===== config.mk =====
export PLATFORM = asap7
export DESIGN_NAME = register_renamer_ckpt_flat
export DESIGN_NICKNAME = d
export VERILOG_FILES = /design/src/rtl/register_renamer_ckpt_if.sv /design/src/rtl/register_renamer_ckpt.sv /design/src/flat_wrapper.sv
export SDC_FILE = /design/constraint.sdc
export NUM_CORES = 2
export LEC_CHECK = 0
export ABC_AREA = 1
export BUFFER_PORTS_ARGS = -buffer_cell BUFx2_ASAP7_75t_R
export CAP_MARGIN = 20
export CORE_MARGIN = 1
export CORE_UTILIZATION = 64
export CORNER = TC
export DETAILED_ROUTE_END_ITERATION = 10
export GPL_ROUTABILITY_DRIVEN = 0
export PLACE_DENSITY = 0.83
export SETUP_SLACK_MARGIN = 50.0
export SYNTH_ARGS = -nofsm -noshare
export SYNTH_HDL_FRONTEND = slang
export SYNTH_SLANG_ARGS = --single-unit

===== constraint.sdc =====
# times in ps, capacitances in fF
create_clock -name clk_i -period 905 [get_ports clk_i]
set_clock_uncertainty 5 [all_clocks]
set_input_delay 181 -clock clk_i [delete_from_list [all_inputs] [get_ports clk_i]]
set_output_delay 181 -clock clk_i [all_outputs]
set_load 10 [all_outputs]

===== src/rtl/register_renamer_ckpt_if.sv =====
// Rename port bundle: request/response lanes, commit-time frees and
// checkpoint control. Signal suffixes are relative to the renamer (slave).
//
// Handshake: ren_valid_i is a per-lane request (lane 0 oldest) and
// ren_ready_o is a single group-level acknowledge computed combinationally
// from the same cycle's inputs. Lane k is consumed at the rising edge
// where ren_valid_i[k] && ren_ready_o. When ren_ready_o is low the whole
// group is refused, and the master holds it (or withdraws it after a
// recovery). Frees and checkpoint releases are fire-and-forget strobes.
interface register_renamer_ckpt_if #(
   parameter int NUM_A_REGS = 32,
   parameter int NUM_P_REGS = 64,
   parameter int WIDTH      = 2,
   parameter int NUM_CKPT   = 4
);
   localparam int AW = $clog2(NUM_A_REGS);
   localparam int PW = $clog2(NUM_P_REGS);
   localparam int CW = $clog2(NUM_CKPT);

   logic [WIDTH-1:0]    ren_valid_i;
   logic [WIDTH*AW-1:0] rd_i;
   logic [WIDTH*AW-1:0] rs1_i;
   logic [WIDTH*AW-1:0] rs2_i;
   logic                ren_ready_o;
   logic [WIDTH*PW-1:0] p_dest_o;
   logic [WIDTH*PW-1:0] old_dest_o;
   logic [WIDTH*PW-1:0] p_rs1_o;
   logic [WIDTH*PW-1:0] p_rs2_o;
   logic [WIDTH-1:0]    free_valid_i;
   logic [WIDTH*PW-1:0] free_preg_i;
   logic                ckpt_take_i;
   logic [CW-1:0]       ckpt_id_o;
   logic                ckpt_full_o;
   logic                ckpt_release_i;
   logic                recover_i;
   logic [CW-1:0]       recover_id_i;
   logic [PW:0]         free_count_o;

   modport slave (
      input  ren_valid_i, rd_i, rs1_i, rs2_i,
      output ren_ready_o, p_dest_o, old_dest_o, p_rs1_o, p_rs2_o,
      input  free_valid_i, free_preg_i,
      input  ckpt_take_i, ckpt_release_i, recover_i, recover_id_i,
      output ckpt_id_o, ckpt_full_o, free_count_o
   );

   modport master (
      output ren_valid_i, rd_i, rs1_i, rs2_i,
      input  ren_ready_o, p_dest_o, old_dest_o, p_rs1_o, p_rs2_o,
      output free_valid_i, free_preg_i,
      output ckpt_take_i, ckpt_release_i, recover_i, recover_id_i,
      input  ckpt_id_o, ckpt_full_o, free_count_o
   );
endinterface


===== src/rtl/register_renamer_ckpt.sv =====
// Multi-lane register renamer: RAT + circular free list + branch checkpoint
// queue holding RAT/free-list-head snapshots for mispredict recovery.
// NUM_P_REGS and NUM_CKPT are expected to be powers of two so the wrap-bit
// pointer arithmetic of both circular structures is exact.
module register_renamer_ckpt #(
   parameter int NUM_A_REGS = 32,
   parameter int NUM_P_REGS = 64,
   parameter int WIDTH      = 2,
   parameter int NUM_CKPT   = 4
) (
   input  logic                   clk_i,
   input  logic                   rst_i,
   register_renamer_ckpt_if.slave rn
);
   localparam int AW = $clog2(NUM_A_REGS);
   localparam int PW = $clog2(NUM_P_REGS);
   localparam int CW = $clog2(NUM_CKPT);

   localparam logic [PW:0] P_ONE     = (PW+1)'(1);
   localparam logic [PW:0] FREE_INIT = (PW+1)'(NUM_P_REGS - NUM_A_REGS);
   localparam logic [CW:0] C_ONE     = (CW+1)'(1);
   localparam logic [CW:0] C_FULL    = (CW+1)'(NUM_CKPT);

   // ---------------------------------------------------------------
   // State
   // ---------------------------------------------------------------
   logic [PW-1:0] rat_q [NUM_A_REGS];
   logic [PW-1:0] rat_d [NUM_A_REGS];
   logic [PW-1:0] fl_q  [NUM_P_REGS];
   logic [PW:0]   head_q, head_d;
   logic [PW:0]   tail_q, tail_d;

   // checkpoint slots: saved RAT and saved free-list head
   logic [PW-1:0] ck_rat_q  [NUM_CKPT][NUM_A_REGS];
   logic [PW:0]   ck_head_q [NUM_CKPT];
   // checkpoint queue pointers with wrap bit; cq_head_q is the oldest slot
   logic [CW:0]   cq_head_q, cq_head_d;
   logic [CW:0]   cq_tail_q, cq_tail_d;

   // ---------------------------------------------------------------
   // Per-lane views of the flat buses
   // ---------------------------------------------------------------
   logic [AW-1:0] rd    [WIDTH];
   logic [AW-1:0] rs1   [WIDTH];
   logic [AW-1:0] rs2   [WIDTH];
   logic [PW-1:0] fpreg [WIDTH];

   logic [WIDTH-1:0] alloc;
   logic [PW:0]      alloc_cnt;
   logic [PW-1:0]    p_dest   [WIDTH];
   logic [PW-1:0]    old_dest [WIDTH];
   logic [PW-1:0]    p_rs1    [WIDTH];
   logic [PW-1:0]    p_rs2    [WIDTH];

   logic [PW-1:0]    free_idx [WIDTH];
   logic [PW:0]      free_cnt;

   logic [PW:0]      free_count;
   logic [CW:0]      cq_count;
   logic             ckpt_full;
   logic             accept;
   logic             ck_push;
   logic             ck_pop;
   logic [CW-1:0]    rec_off;

   // Split the packed lane buses into arrays.
   always_comb begin
      for (int k = 0; k < WIDTH; k++) begin
         rd[k]    = rn.rd_i[k*AW +: AW];
         rs1[k]   = rn.rs1_i[k*AW +: AW];
         rs2[k]   = rn.rs2_i[k*AW +: AW];
         fpreg[k] = rn.free_preg_i[k*PW +: PW];
      end
   end

   // Hand out free-list entries to allocating lanes in lane order.
   always_comb begin
      alloc_cnt = '0;
      for (int k = 0; k < WIDTH; k++) begin
         alloc[k]  = rn.ren_valid_i[k] && (rd[k] != '0);
         p_dest[k] = '0;
         if (alloc[k]) begin
            p_dest[k] = fl_q[head_q[PW-1:0] + alloc_cnt[PW-1:0]];
            alloc_cnt = alloc_cnt + P_ONE;
         end
      end
   end

   // Source/old-dest lookup with bypass from the youngest older lane writing the same rd.
   always_comb begin
      for (int k = 0; k < WIDTH; k++) begin
         p_rs1[k]    = rat_q[rs1[k]];
         p_rs2[k]    = rat_q[rs2[k]];
         old_dest[k] = rat_q[rd[k]];
         for (int j = 0; j < k; j++) begin
            if (alloc[j] && rd[j] == rs1[k]) p_rs1[k]    = p_dest[j];
            if (alloc[j] && rd[j] == rs2[k]) p_rs2[k]    = p_dest[j];
            if (alloc[j] && rd[j] == rd[k])  old_dest[k] = p_dest[j];
         end
      end
   end

   // Group acceptance and checkpoint queue bookkeeping.
   always_comb begin
      free_count = tail_q - head_q;
      cq_count   = cq_tail_q - cq_head_q;
      ckpt_full  = (cq_count == C_FULL);
      accept     = !rn.recover_i
                   && !(rn.ckpt_take_i && ckpt_full)
                   && (alloc_cnt <= free_count);
      ck_push    = accept && rn.ckpt_take_i;
      ck_pop     = !rn.recover_i && rn.ckpt_release_i && (cq_count != '0);
      rec_off    = rn.recover_id_i - cq_head_q[CW-1:0];
   end

   // Next RAT and free-list head: recovery restores a snapshot, otherwise the accepted group commits.
   always_comb begin
      rat_d  = rat_q;
      head_d = head_q;
      if (rn.recover_i) begin
         rat_d  = ck_rat_q[rn.recover_id_i];
         head_d = ck_head_q[rn.recover_id_i];
      end else if (accept) begin
         // lane order: a younger lane with the same rd overwrites an older one
         for (int k = 0; k < WIDTH; k++) begin
            if (alloc[k]) rat_d[rd[k]] = p_dest[k];
         end
         head_d = head_q + alloc_cnt;
      end
      rat_d[0] = '0;
   end

   // Tail slots for this cycle's frees; they apply regardless of stall or recovery.
   always_comb begin
      free_cnt = '0;
      for (int k = 0; k < WIDTH; k++) begin
         free_idx[k] = tail_q[PW-1:0] + free_cnt[PW-1:0];
         if (rn.free_valid_i[k]) free_cnt = free_cnt + P_ONE;
      end
      tail_d = tail_q + free_cnt;
   end

   // Next checkpoint queue pointers; recovery truncates at the recovered slot.
   always_comb begin
      cq_head_d = cq_head_q;
      cq_tail_d = cq_tail_q;
      if (rn.recover_i) begin
         cq_tail_d = cq_head_q + {1'b0, rec_off};
      end else begin
         if (ck_push) cq_tail_d = cq_tail_q + C_ONE;
         if (ck_pop)  cq_head_d = cq_head_q + C_ONE;
      end
   end

   // RAT register: identity mapping out of reset.
   always_ff @(posedge clk_i) begin
      if (rst_i) begin
         for (int i = 0; i < NUM_A_REGS; i++) rat_q[i] <= PW'(i);
      end else begin
         rat_q <= rat_d;
      end
   end

   // Free-list storage and pointers: reset fills it with the unmapped registers.
   always_ff @(posedge clk_i) begin
      if (rst_i) begin
         for (int i = 0; i < NUM_P_REGS; i++) begin
            fl_q[i] <= (i < NUM_P_REGS - NUM_A_REGS) ? PW'(i + NUM_A_REGS) : '0;
         end
         head_q <= '0;
         tail_q <= FREE_INIT;
      end else begin
         for (int k = 0; k < WIDTH; k++) begin
            if (rn.free_valid_i[k]) fl_q[free_idx[k]] <= fpreg[k];
         end
         head_q <= head_d;
         tail_q <= tail_d;
      end
   end

   // Snapshot storage: captures the post-group RAT and head on an accepted take.
   always_ff @(posedge clk_i) begin
      if (!rst_i && ck_push) begin
         ck_rat_q[cq_tail_q[CW-1:0]]  <= rat_d;
         ck_head_q[cq_tail_q[CW-1:0]] <= head_d;
      end
   end

   // Checkpoint queue pointer registers.
   always_ff @(posedge clk_i) begin
      if (rst_i) begin
         cq_head_q <= '0;
         cq_tail_q <= '0;
      end else begin
         cq_head_q <= cq_head_d;
         cq_tail_q <= cq_tail_d;
      end
   end

   // Pack per-lane results and status onto the interface.
   always_comb begin
      for (int k = 0; k < WIDTH; k++) begin
         rn.p_dest_o[k*PW +: PW]   = p_dest[k];
         rn.old_dest_o[k*PW +: PW] = old_dest[k];
         rn.p_rs1_o[k*PW +: PW]    = p_rs1[k];
         rn.p_rs2_o[k*PW +: PW]    = p_rs2[k];
      end
      rn.ren_ready_o  = accept;
      rn.free_count_o = free_count;
      rn.ckpt_full_o  = ckpt_full;
      rn.ckpt_id_o    = cq_tail_q[CW-1:0];
   end
endmodule


===== src/flat_wrapper.sv =====
// flat-port wrapper written by rule: the top's interface ports become plain ports
module register_renamer_ckpt_flat 
#(
   parameter int NUM_A_REGS = 32,
   parameter int NUM_P_REGS = 64,
   parameter int WIDTH      = 2,
   parameter int NUM_CKPT   = 4
)
  (clk_i, rst_i, rn_ren_valid_i, rn_rd_i, rn_rs1_i, rn_rs2_i, rn_ren_ready_o, rn_p_dest_o, rn_old_dest_o, rn_p_rs1_o, rn_p_rs2_o, rn_free_valid_i, rn_free_preg_i, rn_ckpt_take_i, rn_ckpt_release_i, rn_recover_i, rn_recover_id_i, rn_ckpt_id_o, rn_ckpt_full_o, rn_free_count_o);
  register_renamer_ckpt_if #(.NUM_A_REGS(NUM_A_REGS), .NUM_P_REGS(NUM_P_REGS), .WIDTH(WIDTH), .NUM_CKPT(NUM_CKPT)) rn_i ();
  input  logic clk_i;
  input  logic rst_i;
  input wire logic [$bits(rn_i.ren_valid_i)-1:0] rn_ren_valid_i;
  input wire logic [$bits(rn_i.rd_i)-1:0] rn_rd_i;
  input wire logic [$bits(rn_i.rs1_i)-1:0] rn_rs1_i;
  input wire logic [$bits(rn_i.rs2_i)-1:0] rn_rs2_i;
  output wire logic [$bits(rn_i.ren_ready_o)-1:0] rn_ren_ready_o;
  output wire logic [$bits(rn_i.p_dest_o)-1:0] rn_p_dest_o;
  output wire logic [$bits(rn_i.old_dest_o)-1:0] rn_old_dest_o;
  output wire logic [$bits(rn_i.p_rs1_o)-1:0] rn_p_rs1_o;
  output wire logic [$bits(rn_i.p_rs2_o)-1:0] rn_p_rs2_o;
  input wire logic [$bits(rn_i.free_valid_i)-1:0] rn_free_valid_i;
  input wire logic [$bits(rn_i.free_preg_i)-1:0] rn_free_preg_i;
  input wire logic [$bits(rn_i.ckpt_take_i)-1:0] rn_ckpt_take_i;
  input wire logic [$bits(rn_i.ckpt_release_i)-1:0] rn_ckpt_release_i;
  input wire logic [$bits(rn_i.recover_i)-1:0] rn_recover_i;
  input wire logic [$bits(rn_i.recover_id_i)-1:0] rn_recover_id_i;
  output wire logic [$bits(rn_i.ckpt_id_o)-1:0] rn_ckpt_id_o;
  output wire logic [$bits(rn_i.ckpt_full_o)-1:0] rn_ckpt_full_o;
  output wire logic [$bits(rn_i.free_count_o)-1:0] rn_free_count_o;
  assign rn_i.ren_valid_i = rn_ren_valid_i;
  assign rn_i.rd_i = rn_rd_i;
  assign rn_i.rs1_i = rn_rs1_i;
  assign rn_i.rs2_i = rn_rs2_i;
  assign rn_ren_ready_o = rn_i.ren_ready_o;
  assign rn_p_dest_o = rn_i.p_dest_o;
  assign rn_old_dest_o = rn_i.old_dest_o;
  assign rn_p_rs1_o = rn_i.p_rs1_o;
  assign rn_p_rs2_o = rn_i.p_rs2_o;
  assign rn_i.free_valid_i = rn_free_valid_i;
  assign rn_i.free_preg_i = rn_free_preg_i;
  assign rn_i.ckpt_take_i = rn_ckpt_take_i;
  assign rn_i.ckpt_release_i = rn_ckpt_release_i;
  assign rn_i.recover_i = rn_recover_i;
  assign rn_i.recover_id_i = rn_recover_id_i;
  assign rn_ckpt_id_o = rn_i.ckpt_id_o;
  assign rn_ckpt_full_o = rn_i.ckpt_full_o;
  assign rn_free_count_o = rn_i.free_count_o;
  register_renamer_ckpt #(.NUM_A_REGS(NUM_A_REGS), .NUM_P_REGS(NUM_P_REGS), .WIDTH(WIDTH), .NUM_CKPT(NUM_CKPT)) u_core (.clk_i(clk_i), .rst_i(rst_i), .rn(rn_i));
endmodule

==> results.yml <==
routing:
  wire_per_inst_um: 3.72
  vias_per_cell: 9.80
  ant_nets: 0
  drc: 0
  dr.first_iter.drc_count: 3663
  drt_wl_total_mm: 43.4
  firstDrtPassIters: 8
  vias: 114000
setup_path:
  worst_path_largest_cell_delay_ps: 72
  crit_family: "buffers and inverters"
  r2r_end: "u_core.ck_rat_q[0][42]"
  crit_chain: "BUFx10 > BUFx24 > NOR3x1 > NOR2x2 > BUFx6f > AOI21x1 > OAI21x1 > AOI21x1 > OAI21x1 > AOI21x1 > NOR2x2 > NOR2x1 > BUFx3"
  crit_slowest_cell: "DFFHQNx3"
  rrSetupSlack_ps: 114
  reg2reg_from: "u_core.head_q[1]"
  required_ps: 719
  cpMostUsedCell: "AOI21x1"
  cp_max_fo: 75
  cp.arrival_ps: 722
  critPathCaptureType: "output pin"
  crit_path_start: "u_core.head_q[1]"
  reg2reg_depth: 15
  start_kind: "flip-flop"
  crit_type: "flip-flop to output pin"
  path_buf_inv: 4
synth:
  yosysTopAreaCell: "DFFHQNx1"
  ys_seq_elements: 1362
  synth_common_cells: "1,678 x AO21x1, 1,490 x AOI21x1, 1,425 x INVx1"
  syn-num-nets: 11800
  ys_top_cells_by_area: "DFFHQNx1 29%, AOI21x1 13%, AO21x1 11%, OA21x2 8.4%, NOR2x1 6.7%"
  postSynth.asyncResetShare_pct: 0
  synthCells: 11800
  ys.flop_type: "DFFHQNx1"
  syn_area_um2: 1360
  ys_types: 44
  ys_warn_count: 1
  synth.avg_cell_area_um2: 0.115
  synth-seq-area-share_pct: 29.3
  post-synth-top-count-cell: "AO21x1"
  synth_top_area_share_pct: 29.3
global_route:
  grt_pass1_vias: 98000
  gr-total-overflow: 0
  grt_max_degree: 147
  grt_use_total_pct: 21.5
  grt_pass1_wl_mm: 60.8
die:
  die_area_um2: 2310
  ios: 112
  core-area_um2: 2110
  die_h_um: 48.0
  initial_utilization_pct: 64.2
  fp.dieW_um: 48.0
  num_rows: 170
sta:
  maxSlewViolCount: 32
  worst-slew-pin-transition_ps: 328
  setup_viol: 4
  finalCritPeriodShare_pct: 100
  timing.fmax_ghz: 1.10
  rsz0062_at_grt: "true"
  final_hold_viol_count: 0
  fin_crit_ps: 908
  max_slew_margin_pct: -2.43
  setup_ws_ps: -3.32
clock_network:
  htreeDepth: 3
  cts.path.max_buffers: 3
  cts_buffers: 76
  hold_buffers: 0
  insertion_delay_ps: 109
  cts_num_sinks: 1362
  worst_setup_hold_path_clk_slew_ps: 22
  clockRootBuffer: "BUFx16f"
  cts_tree: "built"
placed_design:
  port_buffers: 111
  post-place-ws_ps: 40.2
  place_hpwl_mm: 29.5
  post-place-cells: 11500
job:
  drv_cap: 0
power:
  p_clk_share_pct: 25.7
  pwr-share-comb_pct: 34.5
  power_density_nw_per_um2: 4720
  p_leak_nw: 1150
  power_switching_mw: 2.23
  p_seq_share_pct: 39.8
  power.ir.vdd_worst_mv: 2.32
  power.internal_mw: 4.25
  switching_share_pct: 34.4
run_status:
  status: "complete, but fails checks"
  violations: "max-slew violations, negative setup slack"
finish:
  stdcell_count: 11700
  area_delta_synth_final_pct: 1.24
  drive_above_1_share_pct: 18.4
  nNetsFinal: 11200
  n_antenna_cell: 0
hold_path:
  hold_path.class: "flip-flop to flip-flop"
  min_from: "u_core.fl_q[10][5]"
  whs_path_depth: 1
  min_to: "u_core.fl_q[10][5]"
==> sequential cells by signal, summed over array words and instances, names as in the netlist <==
register          flops
u_core.cq_tail_q      3
u_core.ck_head_q     28
u_core.rat_q        186
u_core.fl_q         384
u_core.tail_q         7
u_core.ck_rat_q     744
u_core.head_q         7
u_core.cq_head_q      3
==> power by group through the flow <==
stage | Combinational [mW] | Clock [mW] | Sequential (mW)
floorplan | 1.92 | 0 | 2.62
global placement | 2.13 | 0 | 2.64
detailed placement | 2.17 | 0 | 2.64
CTS | 2.18 | 1.65 | 2.58
global route | 2.30 | 1.70 | 2.59
finish | 2.24 | 1.66 | 2.58
==> placed cells by master (no fill, tap or decap), types with 167 or more instances in the layout <==
master / count
OAI21x1: 522
NAND2x1: 512
INVx1: 1413
AO32x1: 167
AND3x1: 304
NOR2x1: 1030
DFFHQNx1: 1359
OA21x2: 1121
AOI21x1: 1490
AO21x1: 1677
AND2x2: 265
BUFx3: 190
AO221x1: 284
==> metrics by stage <==
stage	cell area (um2)	power, mW	utilization (%)	TNS (ps)	hold WS, ps
4_1_cts	1370	6.42	64.9	0	48.4
6_report	1370	6.48	65.0	-8.06	47.8
5_1_grt	1370	6.60	65.0	0	50.3
3_5_place_dp	1330	4.81	62.8	0	48.2
2_1_floorplan	1360	4.54	-	0	46.5
3_3_place_gp	1330	4.77	62.8	0	48.3
==> what timing repair did <==
item / in CTS / in global routing
setup buffers: 7 / 14
resized for setup: 12 / 28
pin swaps: 1 / 9
setup endpoints to repair: 18 / 26
gates cloned: 1 / 0
==> worst max-delay path by stage <==
stage | endpoint | slack, ps | cells after the start
3_5_place_dp | rn_p_dest_o[9] | 40 | 16
4_1_cts | rn_ren_ready_o | 48 | 15
5_1_grt | rn_p_dest_o[10] | 30 | 18
2_1_floorplan | rn_ren_ready_o | 3 | 18
6_report | rn_p_dest_o[10] | -3 | 13
3_3_place_gp | rn_p_dest_o[10] | 49 | 15
==> metal layers <==
metal | vias up | GRT usage, % | wire [um]
M7 | - | 0.815 | 200
M1 | 38900 | - | -
M5 | 287 | 10.8 | 3730
M6 | 67 | 0.660 | 324
M2 | 58900 | 42.3 | 11000
M4 | 2631 | 10.3 | 8430
M3 | 13500 | 41.7 | 19700
==> final cells by class <==
cell class	count	area, um2
sequential	1362	397
tap	426	12.4
clock inverter	26	4.21
multi-input combinational	7927	819
timing repair buffer	370	37.5
inverter	1439	63.9
fill	10400	738
clock buffer	114	38.9
==> cell families (layout without fill, tap and decap cells) <==
logic type	after synthesis	count (layout)	share of synthesized area, %
buf+inv	2464	1949	10.4
xor+xnor	37	37	0.437
simple gates	2379	2379	16.3
compound gates	5505	5505	43.4
flops	1362	1362	29.3
fa+ha+maj	6	6	0.0849
No activity file was read; power rests on OpenSTA's default activity.
